### config.mk
export PLATFORM = asap7
export DESIGN_NAME = mem_access_ctrl
export DESIGN_NICKNAME = d
export VERILOG_FILES = /design/src/rtl/mem_access_ctrl.sv
export SDC_FILE = /design/constraint.sdc
export NUM_CORES = 1
export LEC_CHECK = 0
export BUFFER_PORTS_ARGS = -buffer_cell BUFx2_ASAP7_75t_R
export CAP_MARGIN = 20
export CELL_PAD_IN_SITES_DETAIL_PLACEMENT = 1
export CELL_PAD_IN_SITES_GLOBAL_PLACEMENT = 1
export CORE_MARGIN = 1
export CORE_UTILIZATION = 39
export CORNER = TC
export CTS_BUF_LIST = BUFx4_ASAP7_75t_R BUFx8_ASAP7_75t_R
export DETAILED_ROUTE_END_ITERATION = 16
export PLACE_DENSITY_LB_ADDON = 0.2
export RECOVER_POWER = 100
export SETUP_SLACK_MARGIN = 50.0
export SYNTH_ARGS = -nofsm -noshare
export SYNTH_HDL_FRONTEND = slang
export SYNTH_SLANG_ARGS = --single-unit
### constraint.sdc
# times in ps, capacitances in fF
create_clock -name clk -period 340 [get_ports clk]
set_input_delay 34 -clock clk [delete_from_list [all_inputs] [get_ports clk]]
set_output_delay 34 -clock clk [all_outputs]
set_load 2 [all_outputs]
### src/rtl/mem_access_ctrl.sv
// Load/store sequencer between execute and the Avalon-style data bus.
// Captures a request, forms the effective address, runs one bus transfer and extends load data.
module mem_access_ctrl #(
  parameter logic [5:0] OPCODE_LW  = 6'h23,
  parameter logic [5:0] OPCODE_SW  = 6'h2B,
  parameter logic [5:0] OPCODE_LB  = 6'h20,
  parameter logic [5:0] OPCODE_LBU = 6'h24,
  parameter logic [5:0] OPCODE_SB  = 6'h28
) (
  input  logic        clk,
  input  logic        reset,
  input  logic        start,
  input  logic [5:0]  opcode,
  input  logic [31:0] base,
  input  logic [31:0] offset,
  input  logic [31:0] store_data,
  output logic        busy,
  output logic        done,
  output logic [31:0] load_data,
  output logic        addr_error,
  output logic [31:0] address,
  output logic        read,
  output logic        write,
  output logic [31:0] writedata,
  output logic [3:0]  byteenable,
  input  logic [31:0] readdata,
  input  logic        waitrequest
);

  typedef enum logic [1:0] {IDLE, REQ, FIN, ERR} state_t;

  state_t      state, state_nxt;
  logic [5:0]  op_p1;
  logic [1:0]  lane_p1;
  logic        is_load_p1;

  logic [31:0] ea_p0;
  logic        supported_p0;
  logic        is_word_p0;
  logic        is_load_p0;
  logic        misaligned_p0;
  logic        accept_p0;

  // Pick the addressed byte lane (little-endian) and extend it for byte loads.
  function automatic logic [31:0] load_extend(input logic [5:0]  op,
                                              input logic [1:0]  lane,
                                              input logic [31:0] word);
    logic [31:0]        shifted;
    logic signed [7:0]  sbyte;
    logic signed [31:0] sext;
    shifted = word >> {lane, 3'b000};
    sbyte   = signed'(shifted[7:0]);
    sext    = sbyte;
    if (op == OPCODE_LB)
      return unsigned'(sext);
    else if (op == OPCODE_LBU)
      return {24'h0, shifted[7:0]};
    else
      return word;
  endfunction

  // Request decode, stage 0: combinational view of the incoming request.
  always_comb begin
    ea_p0         = base + offset;
    supported_p0  = (opcode == OPCODE_LW) || (opcode == OPCODE_SW) ||
                    (opcode == OPCODE_LB) || (opcode == OPCODE_LBU) ||
                    (opcode == OPCODE_SB);
    is_word_p0    = (opcode == OPCODE_LW) || (opcode == OPCODE_SW);
    is_load_p0    = (opcode == OPCODE_LW) || (opcode == OPCODE_LB) ||
                    (opcode == OPCODE_LBU);
    misaligned_p0 = is_word_p0 && (ea_p0[1:0] != 2'b00);
    accept_p0     = (state == IDLE) && start && supported_p0;
  end

  always_ff @(posedge clk or posedge reset) begin
    if (reset) state <= IDLE;
    else       state <= state_nxt;
  end

  always_comb begin
    state_nxt = state;
    case (state)
      IDLE: if (accept_p0) state_nxt = misaligned_p0 ? ERR : REQ;
      REQ:  if (!waitrequest) state_nxt = FIN;
      FIN:  state_nxt = IDLE;
      ERR:  state_nxt = IDLE;
      default: state_nxt = IDLE;
    endcase
  end

  always_comb begin
    busy       = (state != IDLE);
    done       = (state == FIN) || (state == ERR);
    addr_error = (state == ERR);
    read       = (state == REQ) && is_load_p1;
    write      = (state == REQ) && !is_load_p1;
  end

  // Stage 1: captured request and bus-facing registers; bus fields stay frozen through REQ.
  always_ff @(posedge clk or posedge reset) begin
    if (reset) begin
      op_p1      <= '0;
      lane_p1    <= '0;
      is_load_p1 <= 1'b0;
      address    <= '0;
      writedata  <= '0;
      byteenable <= '0;
      load_data  <= '0;
    end else begin
      if (accept_p0 && !misaligned_p0) begin
        op_p1      <= opcode;
        lane_p1    <= ea_p0[1:0];
        is_load_p1 <= is_load_p0;
        address    <= {ea_p0[31:2], 2'b00};
        writedata  <= is_word_p0 ? store_data : {4{store_data[7:0]}};
        byteenable <= is_word_p0 ? 4'b1111 : (4'b0001 << ea_p0[1:0]);
      end
      if ((state == REQ) && !waitrequest && is_load_p1)
        load_data <= load_extend(op_p1, lane_p1, readdata);
    end
  end

endmodule

==> results of run 1 <==
## sequential cells by signal, indices dropped and copies added, names as in the netlist
name	flops
op_p1	6
load_data	32
lane_p1	2
is_load_p1	1
byteenable	4
writedata	32
address	30
state	2
## report_power, final
group          total, uW  internal (uW)  switching (uW)
Sequential           572            513            59.4
Clock                206           63.5             142
Combinational        731            376             354
## how the worst max path moves through the flow
stage / to / cells after the start
after floorplan: address[24]$_DFFE_PP0P_ / 8
after global placement: address[23]$_DFFE_PP0P_ / 9
after detailed placement: address[23]$_DFFE_PP0P_ / 9
after CTS: address[30]$_DFFE_PP0P_ / 6
after global routing: byteenable[3]$_DFFE_PP0P_ / 7
final: address[30]$_DFFE_PP0P_ / 6
## logic make-up after synthesis
| family | share of synthesized area (%) |
|---|---|
| adder cells (fa/ha/maj) | 3.31 |
| AND/OR/NAND/NOR | 18.3 |
| XOR/XNOR | 8.10 |
| buffers and inverters | 7.76 |
| AO/OA/AOI/OAI | 26.0 |
| flip-flops | 36.5 |
| other | 0.0773 |
## cells in the final DEF, fill, tap and decap left out, drive strengths merged
cell type,Yosys,routed
OAI21,4,4
FA,1,1
AOI22,27,27
OAI22,1,1
AO211,7,7
TIELO,1,2
XOR2,46,46
XNOR2,11,11
AO21,73,73
AO31,4,4
OR5,2,2
AND3,18,18
BUF,37,364
AOI21,13,13
OR3,14,14
NOR2,8,8
AND2,76,76
AO221,10,10
INV,134,139
MAJ,27,27
AO32,27,27
AOI211,2,2
AO222,1,1
DFFASRHQN,109,109
TIEHI,1,109
OA211,35,35
OR2,42,42
AND5,3,3
NAND3,2,2
OA31,3,3
NAND2,46,46
NOR3,1,1
OA21,44,44
CKINVDC,0,1
OR4,1,1
AND4,16,16
## metrics by stage
step	util, %	total power, uW	setup slack, ps	cell area, sq um	std cells
after floorplan	-	1080	6.59	119	956
after global placement	49.0	1290	6.38	139	1308
after detailed placement	49.0	1300	4.54	139	1308
after CTS	51.4	1510	50.7	146	1392
after global routing	51.8	1570	27.4	147	1413
final	51.8	1510	34.5	147	1413
## cells in the mapped netlist
cell type,n
AND2x2_ASAP7_75t_R,76
AND3x1_ASAP7_75t_R,18
AND4x1_ASAP7_75t_R,14
AND4x2_ASAP7_75t_R,2
AND5x1_ASAP7_75t_R,3
AO211x2_ASAP7_75t_R,7
AO21x1_ASAP7_75t_R,73
AO221x1_ASAP7_75t_R,10
AO222x2_ASAP7_75t_R,1
AO31x2_ASAP7_75t_R,4
AO32x1_ASAP7_75t_R,27
AOI211x1_ASAP7_75t_R,2
AOI21x1_ASAP7_75t_R,13
AOI22x1_ASAP7_75t_R,27
BUFx2_ASAP7_75t_R,31
BUFx3_ASAP7_75t_R,3
BUFx4f_ASAP7_75t_R,1
BUFx5_ASAP7_75t_R,1
BUFx6f_ASAP7_75t_R,1
DFFASRHQNx1_ASAP7_75t_R,109
FAx1_ASAP7_75t_R,1
INVx1_ASAP7_75t_R,133
INVx2_ASAP7_75t_R,1
MAJx2_ASAP7_75t_R,27
NAND2x1_ASAP7_75t_R,46
NAND3x1_ASAP7_75t_R,2
NOR2x1_ASAP7_75t_R,8
NOR3x1_ASAP7_75t_R,1
OA211x2_ASAP7_75t_R,35
OA21x2_ASAP7_75t_R,44
OA31x2_ASAP7_75t_R,3
OAI21x1_ASAP7_75t_R,4
OAI22x1_ASAP7_75t_R,1
OR2x2_ASAP7_75t_R,42
OR3x1_ASAP7_75t_R,14
OR4x1_ASAP7_75t_R,1
OR5x1_ASAP7_75t_R,2
TIEHIx1_ASAP7_75t_R,1
TIELOx1_ASAP7_75t_R,1
XNOR2x2_ASAP7_75t_R,11
XOR2x1_ASAP7_75t_R,2
XOR2x2_ASAP7_75t_R,44
## layout make-up
type / instances / area [sq um] / area share [%]
well taps: 124 / 3.62 / 2.46
multi-input cells: 565 / 63.2 / 43.0
clock buffers: 10 / 1.02 / 0.695
flip-flops and latches: 109 / 41.3 / 28.1
tie cells: 111 / 4.86 / 3.30
inverters: 134 / 5.89 / 4.01
clock inverters: 6 / 0.787 / 0.536
repair buffers: 354 / 26.2 / 17.8
## layer usage
layer | global-route usage (%) | part of all wire, %
M2 | 23.8 | 39
M3 | 20.8 | 48
M4 | 2.73 | 8.6
M5 | 3.64 | 4.8
M6 | 0 | 0
M7 | 0 | 0
## worst max-delay path, stage by stage, from the launching register on
cell	delay [ps]
DFFASRHQNx1_ASAP7_75t_R	63
AND5x1_ASAP7_75t_R	54
OA211x2_ASAP7_75t_R	44
BUFx2_ASAP7_75t_R	40
AND5x1_ASAP7_75t_R	48
AOI21x1_ASAP7_75t_R	10
OA211x2_ASAP7_75t_R	39
## repair_timing
| action | 4_1_cts | 5_1_grt |
|---|---|---|
| endpoints found under the hold margin | 86 | 17 |
| pin swaps | 0 | 1 |
| hold buffers | 68 | 17 |
| gates resized for setup | 1 | 4 |
| gates cloned | 0 | 1 |
| setup buffers | 0 | 3 |
| setup endpoints to repair | 2 | 34 |
==> tab_implementation.tex, run 1 <==
\begin{tabular}{lr}
\hline
Metric & Value \\
\hline
\multicolumn{2}{l}{\textbf{Min path}} \\
Worst Hold End & writedata[30]\$\_DFFE\_PP0P\_ \\
Min-delay worst type & in2reg \\
Startpoint of the most critical hold path & store\_data[30] \\
Cell depth of the worst hold path & 3 \\
\multicolumn{2}{l}{\textbf{Floorplanning}} \\
Floorplan die area & 362 sq um \\
Number of core rows & 62 \\
Die extent in x & 19.0 um \\
I/O Pins & 243 \\
Initial core utilization & 39.9\% \\
Placeable core region & 284 sq um \\
Floorplan die height & 19.0 um \\
\multicolumn{2}{l}{\textbf{Synth}} \\
Synth top area share & 36.5\% \\
Count of synthesis-stage warnings from yosys & 1 \\
Largest area contributor in the synthesized netlist & DFFASRHQNx1\_ASAP7\_75t\_R \\
Sequential area share after synthesis & 36.5\% \\
Area of the mapped netlist & 113 sq um \\
Flip-flop and latch count after synthesis & 109 \\
Number of different library cells in the post-synthesis netlist & 42 \\
Synthesized instance count & 847 \\
Mean cell area of the mapped netlist & 0.134 sq um \\
Top post-synthesis cells by area & DFFASRHQNx1\_ASAP7\_75t\_R 37\%, XOR2x2\_ASAP7\_75t\_R 6.2\%, AND2x2\_ASAP7\_75t\_R 5.9\% \\
\multicolumn{2}{l}{\textbf{STA}} \\
Final hold slack & 3.44 ps \\
Part of the cycle the worst path needs & 89.9\% \\
Worst Max-Slew Pin Slew & 326 ps \\
Unrepaired setup endpoints after global routing & true \\
Final critical path time including I/O delays and setup & 306 ps \\
Max frequency & 3270 MHz \\
Final worst clock skew & 4.65 ps \\
Max-slew violation total from the final report & 37 \\
Final Hold Vio Count & 0 \\
Final Setup Violations & 0 \\
Slew Limit Headroom & -2.00\% \\
Setup\_tns & 0 ps \\
\multicolumn{2}{l}{\textbf{Setup path}} \\
Worst Path Class, Setup & reg2reg \\
Worst setup SP type & flop \\
Crit Reg-Reg Startpoint & state[0]\$\_DFFE\_PP0P\_ \\
Endpoint of the worst-slack reg-to-reg timing path & address[30]\$\_DFFE\_PP0P\_ \\
Category of the worst setup path capture point & flop \\
Worst r2r path cells & 6 \\
Data arrival at the endpoint of the critical path & 371 ps \\
Largest fanout on the critical path & 10 \\
Worst endpoint required time & 406 ps \\
Register-to-register setup slack & 34 ps \\
Crit path from & state[0]\$\_DFFE\_PP0P\_ \\
\multicolumn{2}{l}{\textbf{Routing}} \\
Post-DR vias/cell & 6.78 \\
Routed wire length & 3150 um \\
M3 routed WL & 1510 um \\
Post-route DRC & 0 \\
Count of routing violations after the opening detailed-route iteration & 238 \\
Number of nets with antenna violations after detailed routing & 0 \\
M2 wire length & 1220 um \\
Total iterations of the first detailed-routing run & 4 \\
WL per Instance & 2.23 um \\
M4 wire length & 270 um \\
Vias & 9580 \\
\multicolumn{2}{l}{\textbf{Placement}} \\
Total half-perimeter wirelength after legalization and detailed placement & 2400 um \\
Port Buffer Count & 240 \\
Routability-driven placement congestion ratio & 0.542 \\
\multicolumn{2}{l}{\textbf{Global route}} \\
Total global routing overflow & 0 \\
First-pass GRT wire length & 4810 um \\
Pin count of the biggest net entering global routing & 75 \\
All-layer global routing usage & 10.4\% \\
Vias in the first global route & 9265 \\
\multicolumn{2}{l}{\textbf{Clocking}} \\
Clock slew at the register clock pins of the worst setup and hold paths & 32 ps \\
Maximum clock insertion buffer count & 2 \\
Level count of the clock H-tree & 3 \\
Sink count of the clock tree & 109 \\
Root buffer cell & BUFx4\_ASAP7\_75t\_R \\
Number of buffers inserted during clock tree synthesis & 9 \\
Worst skew pair latency & 69 ps \\
Clock tree from TritonCTS & done \\
\multicolumn{2}{l}{\textbf{Status}} \\
Failing checks & slew limit \\
Run status & finished with violations \\
\multicolumn{2}{l}{\textbf{Power and ir drop}} \\
Worst IR drop on VDD & 0.00304 V \\
Standby leakage power & 0.106 uW \\
Pwr/cell area & 10300 nW/um\^{}2 \\
\multicolumn{2}{l}{\textbf{Cells and area}} \\
Synth-to-Final Area Change & 29.8\% \\
Share of cells above drive strength 1 & 52.0\% \\
Number of diodes & 0 \\
\# nets final & 1423 \\
Number of fill cells & 2105 \\
\multicolumn{2}{l}{\textbf{Job}} \\
Number of maximum-capacitance violations & 0 \\
\hline
\end{tabular}
Note: power is estimated with default switching activity, not from simulation.
==> run 2: changes to the inputs <==
- RECOVER_POWER: 100 -> 50
==> run 2 against run 1 <==
  * The flow still finishes with violations (slew limit)
  * Largest power group unchanged
  * Sequential power about the same
  * Die area unchanged
  * Clock skew grew 0.067 ps
==> tab_implementation.tex, run 2 (synthesis results as in run 1) <==
\begin{tabular}{lr}
\hline
Metric & Value \\
\hline
\multicolumn{2}{l}{\textbf{STA}} \\
Part of the cycle the worst path needs & 85.1\% \\
Final critical path time including I/O delays and setup & 289 ps \\
Unrepaired setup endpoints after global routing & true \\
Final Setup Violations & 0 \\
Worst Max-Slew Pin Slew & 326 ps \\
Final worst clock skew & 4.71 ps \\
Setup\_tns & 0 ps \\
Max-slew violation total from the final report & 37 \\
Final Hold Vio Count & 0 \\
Post-route setup slack & 50.6 ps \\
Max frequency & 3460 MHz \\
Slew Limit Headroom & -1.95\% \\
\multicolumn{2}{l}{\textbf{Setup path}} \\
Worst r2r path cells & 6 \\
Largest fanout on the critical path & 10 \\
Worst setup SP type & flop \\
Data arrival at the endpoint of the critical path & 355 ps \\
Worst Path Class, Setup & reg2reg \\
Worst endpoint required time & 406 ps \\
Category of the worst setup path capture point & flop \\
Crit Reg-Reg Startpoint & state[0]\$\_DFFE\_PP0P\_ \\
Register-to-register setup slack & 51 ps \\
Endpoint of the worst-slack reg-to-reg timing path & address[30]\$\_DFFE\_PP0P\_ \\
\multicolumn{2}{l}{\textbf{Cells and area}} \\
Synth-to-Final Area Change & 30.3\% \\
Most common library cell in the layout ignoring fill and taps & BUFx2\_ASAP7\_75t\_R \\
Number of fill cells & 2099 \\
Share of cells above drive strength 1 & 52.1\% \\
Leading cell types in the layout, fill and taps excluded & 326 x BUFx2\_ASAP7\_75t\_R, 132 x INVx1\_ASAP7\_75t\_R, 109 x DFFASRHQNx1\_ASAP7\_75t\_R, 109 x TIEHIx1\_ASAP7\_75t\_R, 74 x AND2x2\_ASAP7\_75t\_R \\
Largest registers & load\_data: 32 flops, writedata: 32 flops, address: 30 flops \\
Number of diodes & 0 \\
Post-route cell area & 147 sq um \\
\# nets final & 1423 \\
Post-route non-filler standard cell count & 1413 \\
\multicolumn{2}{l}{\textbf{Power and ir drop}} \\
Combinational group share of total power & 48.5\% \\
Worst IR drop on VDD & 0.00305 V \\
Sw Pwr & 556 uW \\
Net Sw Frac & 36.9\% \\
Internal Power & 953 uW \\
Pwr/cell area & 10200 nW/um\^{}2 \\
Clock share of power & 13.6\% \\
Standby leakage power & 0.108 uW \\
Part of the power in registers & 37.9\% \\
\multicolumn{2}{l}{\textbf{Placement}} \\
Inst Count DP & 1308 \\
Worst-case setup slack after placement & 4.54 ps \\
Total half-perimeter wirelength after legalization and detailed placement & 2400 um \\
Port Buffer Count & 240 \\
Area post-placement & 139 sq um \\
Routability-driven placement congestion ratio & 0.542 \\
\multicolumn{2}{l}{\textbf{Min path}} \\
Cell depth of the worst hold path & 3 \\
Worst Hold End & writedata[30]\$\_DFFE\_PP0P\_ \\
Startpoint of the most critical hold path & store\_data[30] \\
Min-delay worst type & in2reg \\
\multicolumn{2}{l}{\textbf{Routing}} \\
WL per Instance & 2.23 um \\
Post-route DRC & 0 \\
Post-DR vias/cell & 6.81 \\
Total iterations of the first detailed-routing run & 4 \\
Number of nets with antenna violations after detailed routing & 0 \\
Count of routing violations after the opening detailed-route iteration & 216 \\
Routed wire length & 3150 um \\
Vias & 9620 \\
\multicolumn{2}{l}{\textbf{Floorplanning}} \\
Floorplan die height & 19.0 um \\
I/O Pins & 243 \\
Initial core utilization & 39.9\% \\
Floorplan die area & 362 sq um \\
Placeable core region & 284 sq um \\
Number of core rows & 62 \\
Die extent in x & 19.0 um \\
\multicolumn{2}{l}{\textbf{Status}} \\
Failing checks & slew limit \\
Run status & finished with violations \\
\multicolumn{2}{l}{\textbf{Clocking}} \\
Level count of the clock H-tree & 3 \\
Sink count of the clock tree & 109 \\
Maximum clock insertion buffer count & 2 \\
Root buffer cell & BUFx4\_ASAP7\_75t\_R \\
Clock tree from TritonCTS & done \\
Number of buffers inserted during clock tree synthesis & 9 \\
Clock slew at the register clock pins of the worst setup and hold paths & 33 ps \\
Worst skew pair latency & 69 ps \\
\multicolumn{2}{l}{\textbf{Global route}} \\
First-pass GRT wire length & 4810 um \\
Pin count of the biggest net entering global routing & 75 \\
Vias in the first global route & 9265 \\
All-layer global routing usage & 10.4\% \\
Total global routing overflow & 0 \\
\multicolumn{2}{l}{\textbf{Job}} \\
Number of maximum-capacitance violations & 0 \\
\hline
\end{tabular}
-- run 2: worst max-delay path, cell delays in order (launching register included) --
cell and delay (ps):
DFFASRHQNx1_ASAP7_75t_R 64, AND5x1_ASAP7_75t_R 55, OA211x2_ASAP7_75t_R 47, BUFx6f_ASAP7_75t_R 27
AND5x1_ASAP7_75t_R 41, AOI21x1_ASAP7_75t_R 10, OA211x2_ASAP7_75t_R 38
-- run 2: what timing repair did --
action | CTS | global route
hold buffers | 68 | 17
setup buffers | 0 | 3
pin swaps | 0 | 1
hold endpoints to repair | 86 | 17
endpoints found under the setup margin | 2 | 34
resized for setup | 1 | 4
cloned | 0 | 1
-- run 2: worst max-delay path by stage --
| stage | slack [ps] | endpoint | from |
|---|---|---|---|
| 5_1_grt | 33 | address[8]$_DFFE_PP0P_ | reset |
| 6_report | 51 | address[30]$_DFFE_PP0P_ | state[0]$_DFFE_PP0P_ |
| 4_1_cts | 51 | address[30]$_DFFE_PP0P_ | state[0]$_DFFE_PP0P_ |
| 2_1_floorplan | 7 | address[24]$_DFFE_PP0P_ | offset[0] |
| 3_5_place_dp | 5 | address[23]$_DFFE_PP0P_ | base[0] |
| 3_3_place_gp | 6 | address[23]$_DFFE_PP0P_ | base[0] |
-- run 2: power by group through the flow --
| stage | clock network, uW | logic (uW) | registers [uW] |
|---|---|---|---|
| 5_1_grt | 219 | 771 | 579 |
| 4_1_cts | 209 | 729 | 573 |
| 3_3_place_gp | 0 | 709 | 584 |
| 3_5_place_dp | 0 | 714 | 586 |
| 6_report | 206 | 732 | 572 |
| 2_1_floorplan | 0 | 498 | 577 |
-- run 2: per-stage QoR --
| step | total power (uW) | utilization (%) | hold WS (ps) |
|---|---|---|---|
| 3_3_place_gp | 1290 | 49.0 | 56.5 |
| 2_1_floorplan | 1080 | - | 44.3 |
| 3_5_place_dp | 1300 | 49.0 | 57.2 |
| 6_report | 1510 | 51.9 | 3.16 |
| 5_1_grt | 1570 | 51.9 | -0.168 |
| 4_1_cts | 1510 | 51.4 | 0.105 |
-- run 2: area by class of cell --
type	count	area (sq um)	area share, %
Clock inverter	6	0.787	0.534
Tap cell	124	3.62	2.45
Clock buffer	10	1.02	0.692
Timing Repair Buffer	354	26.6	18.1
Tie cell	111	4.86	3.29
Sequential cell	109	41.3	28.0
Multi-Input combinational cell	565	63.3	42.9
Inverter	134	5.89	4.00
-- run 2: routing by layer --
layer / global-route usage [%] / wire, um / vias up
M7: 0 / 0 / -
M6: 0 / 0 / 0
M5: 3.64 / 150 / 0
M4: 2.73 / 267 / 144
M3: 20.8 / 1520 / 541
M2: 23.8 / 1210 / 5288
M1: - / - / 3647
==> run 3: changes to the inputs <==
--- a/config.mk
+++ b/config.mk
@@ -11,7 +11,6 @@
 export CELL_PAD_IN_SITES_GLOBAL_PLACEMENT = 1
 export CORE_MARGIN = 1
-export CORE_UTILIZATION = 39
+export CORE_UTILIZATION = 38
 export CORNER = TC
-export CTS_BUF_LIST = BUFx4_ASAP7_75t_R BUFx8_ASAP7_75t_R
 export DETAILED_ROUTE_END_ITERATION = 16
 export PLACE_DENSITY_LB_ADDON = 0.2
==> constraint.sdc (replaced) <==
# times in ps, capacitances in fF
create_clock -name clk -period 340 [get_ports clk]
set_input_delay 17 -clock clk [delete_from_list [all_inputs] [get_ports clk]]
set_output_delay 17 -clock clk [all_outputs]
set_load 2 [all_outputs]
==> run 3 against run 2 <==
  * Sequential cell count stayed put
  * The run ends with capacitance limit, slew limit unresolved
  * Largest cell class unchanged
  * Highest routed layer unchanged
  * Critical path type unchanged
  * Combinational power up 3%
  * Largest power group unchanged
  * Design area up 2.8%
==> tab_implementation.tex, run 3 (synthesis results as in run 1) <==
\begin{tabular}{lr}
\hline
Metric & Value \\
\hline
\multicolumn{2}{l}{\textbf{STA}} \\
Final critical path time including I/O delays and setup & 287 ps \\
Worst Max-Slew Pin Slew & 510 ps \\
Final Hold Vio Count & 0 \\
Unrepaired setup endpoints after global routing & true \\
Slew Limit Headroom & -59.5\% \\
Final Setup Violations & 0 \\
Max-slew violation total from the final report & 110 \\
Max frequency & 3490 MHz \\
Setup\_tns & 0 ps \\
Part of the cycle the worst path needs & 84.3\% \\
Final worst clock skew & 5.01 ps \\
\multicolumn{2}{l}{\textbf{Setup path}} \\
Worst setup SP type & flop \\
Largest fanout on the critical path & 5 \\
Category of the worst setup path capture point & flop \\
Worst endpoint required time & 393 ps \\
Data arrival at the endpoint of the critical path & 340 ps \\
Worst Path Class, Setup & reg2reg \\
\multicolumn{2}{l}{\textbf{Cells and area}} \\
Number of fill cells & 2205 \\
Post-route non-filler standard cell count & 1469 \\
Most common library cell in the layout ignoring fill and taps & BUFx2\_ASAP7\_75t\_R \\
Number of diodes & 0 \\
\# nets final & 1477 \\
Share of cells above drive strength 1 & 54.1\% \\
Largest registers & load\_data: 32 flops, writedata: 32 flops, address: 30 flops \\
Leading cell types in the layout, fill and taps excluded & 385 x BUFx2\_ASAP7\_75t\_R, 131 x INVx1\_ASAP7\_75t\_R, 109 x DFFASRHQNx1\_ASAP7\_75t\_R, 109 x TIEHIx1\_ASAP7\_75t\_R, 74 x AND2x2\_ASAP7\_75t\_R \\
Synth-to-Final Area Change & 33.9\% \\
\multicolumn{2}{l}{\textbf{Floorplanning}} \\
Die extent in x & 19.3 um \\
Floorplan die height & 19.3 um \\
Initial core utilization & 38.6\% \\
Floorplan die area & 371 sq um \\
Number of core rows & 63 \\
I/O Pins & 243 \\
Placeable core region & 293 sq um \\
\multicolumn{2}{l}{\textbf{Placement}} \\
Total half-perimeter wirelength after legalization and detailed placement & 2380 um \\
Port Buffer Count & 240 \\
Inst Count DP & 1306 \\
Routability-driven placement congestion ratio & 0.542 \\
\multicolumn{2}{l}{\textbf{Power and ir drop}} \\
Worst IR drop on VDD & 0.00312 V \\
Standby leakage power & 0.111 uW \\
Pwr/cell area & 10100 nW/um\^{}2 \\
\multicolumn{2}{l}{\textbf{Global route}} \\
M2 global-route usage & 23.3\% \\
First-pass GRT wire length & 4900 um \\
Pin count of the biggest net entering global routing & 110 \\
M4 routing resource usage after global routing & 2.71\% \\
Vias in the first global route & 9605 \\
Global-route track usage on M3 & 21.7\% \\
Total global routing overflow & 0 \\
GRT Max-Usage Layer & M2 \\
All-layer global routing usage & 10.4\% \\
\multicolumn{2}{l}{\textbf{Routing}} \\
Post-DR vias/cell & 6.79 \\
Total iterations of the first detailed-routing run & 3 \\
Routed wire length & 3220 um \\
Number of nets with antenna violations after detailed routing & 0 \\
Vias & 9968 \\
Count of routing violations after the opening detailed-route iteration & 222 \\
Post-route DRC & 0 \\
WL per Instance & 2.19 um \\
\multicolumn{2}{l}{\textbf{Min path}} \\
Min-delay worst type & in2reg \\
\multicolumn{2}{l}{\textbf{Clocking}} \\
Level count of the clock H-tree & 3 \\
Sink count of the clock tree & 109 \\
Clock slew at the register clock pins of the worst setup and hold paths & 32 ps \\
Maximum clock insertion buffer count & 2 \\
Worst skew pair latency & 70 ps \\
Clock tree from TritonCTS & done \\
Number of buffers inserted during clock tree synthesis & 9 \\
Root buffer cell & BUFx4\_ASAP7\_75t\_R \\
\multicolumn{2}{l}{\textbf{Status}} \\
Failing checks & capacitance limit, slew limit \\
Run status & finished with violations \\
\multicolumn{2}{l}{\textbf{Job}} \\
Number of maximum-capacitance violations & 1 \\
\hline
\end{tabular}
## run 3: cell type report
cell class | count | area [sq um] | share of cell area (%)
multi-input cells | 565 | 63.4 | 41.8
flip-flops and latches | 109 | 41.3 | 27.3
inverters | 134 | 5.92 | 3.91
clock buffers | 10 | 1.12 | 0.741
well taps | 126 | 3.67 | 2.42
clock inverters | 6 | 0.744 | 0.491
repair buffers | 408 | 30.5 | 20.2
tie cells | 111 | 4.86 | 3.20
## run 3: through the flow
step                utilization [%]  power (uW)  instance area, sq um  hold slack, ps  setup slack, ps
floorplan                         -        1080                   119            27.3             23.6
global placement               47.3        1290                   139            45.4             17.2
detailed placement             47.3        1300                   139            45.9             14.6
CTS                            51.2        1530                   150          0.0504             51.1
global route                   51.7        1590                   152           -1.18             47.5
finish                         51.7        1530                   152            3.89             53.2
## run 3: per-layer routing
metal	up-vias	wire length (um)	part of all wire, %
M5	0	134	4.2
M2	5460	1240	39
M4	151	274	8.5
M7	-	0	0
M6	0	0	0
M1	3756	-	-
M3	601	1570	49
## run 3: timing repair
action / 4_1_cts / 5_1_grt
setup endpoints to repair: 7 / 26
setup buffers: 0 / 3
pin swaps: 0 / 3
endpoints found under the hold margin: 122 / 14
resized for setup: 3 / 6
hold buffers: 130 / 14
## run 3: where the power goes
part	internal, uW	switching [uW]	leakage, uW
Combinational	391	361	0.0894
Clock	70.0	138	0.00201
Sequential	514	58.9	0.0198
Total	975	559	0.111
## run 3: critical path, stage by stage, from the launching register on
cell	delay, ps
DFFASRHQNx1_ASAP7_75t_R	68
AND5x2_ASAP7_75t_R	39
OA211x2_ASAP7_75t_R	48
BUFx3_ASAP7_75t_R	27
AND2x4_ASAP7_75t_R	20
NAND3x1_ASAP7_75t_R	10
OA31x2_ASAP7_75t_R	31
OA211x2_ASAP7_75t_R	26
## run 3: worst paths after layout
kind | start | to | slack (ps) | depth (start not counted)
setup / recovery | state[0]$_DFFE_PP0P_ | address[29]$_DFFE_PP0P_ | 53 | 7
hold / removal | readdata[4] | load_data[4]$_DFFE_PP0P_ | 4 | 5
setup reg to reg | state[0]$_DFFE_PP0P_ | address[29]$_DFFE_PP0P_ | 53 | 7
hold reg to reg | load_data[12]$_DFFE_PP0P_ | load_data[12]$_DFFE_PP0P_ | 56 | 1
max in group asynchronous | reset | address[10]$_DFFE_PP0P_ | 145 | 4
min in group asynchronous | reset | writedata[30]$_DFFE_PP0P_ | 93 | 4
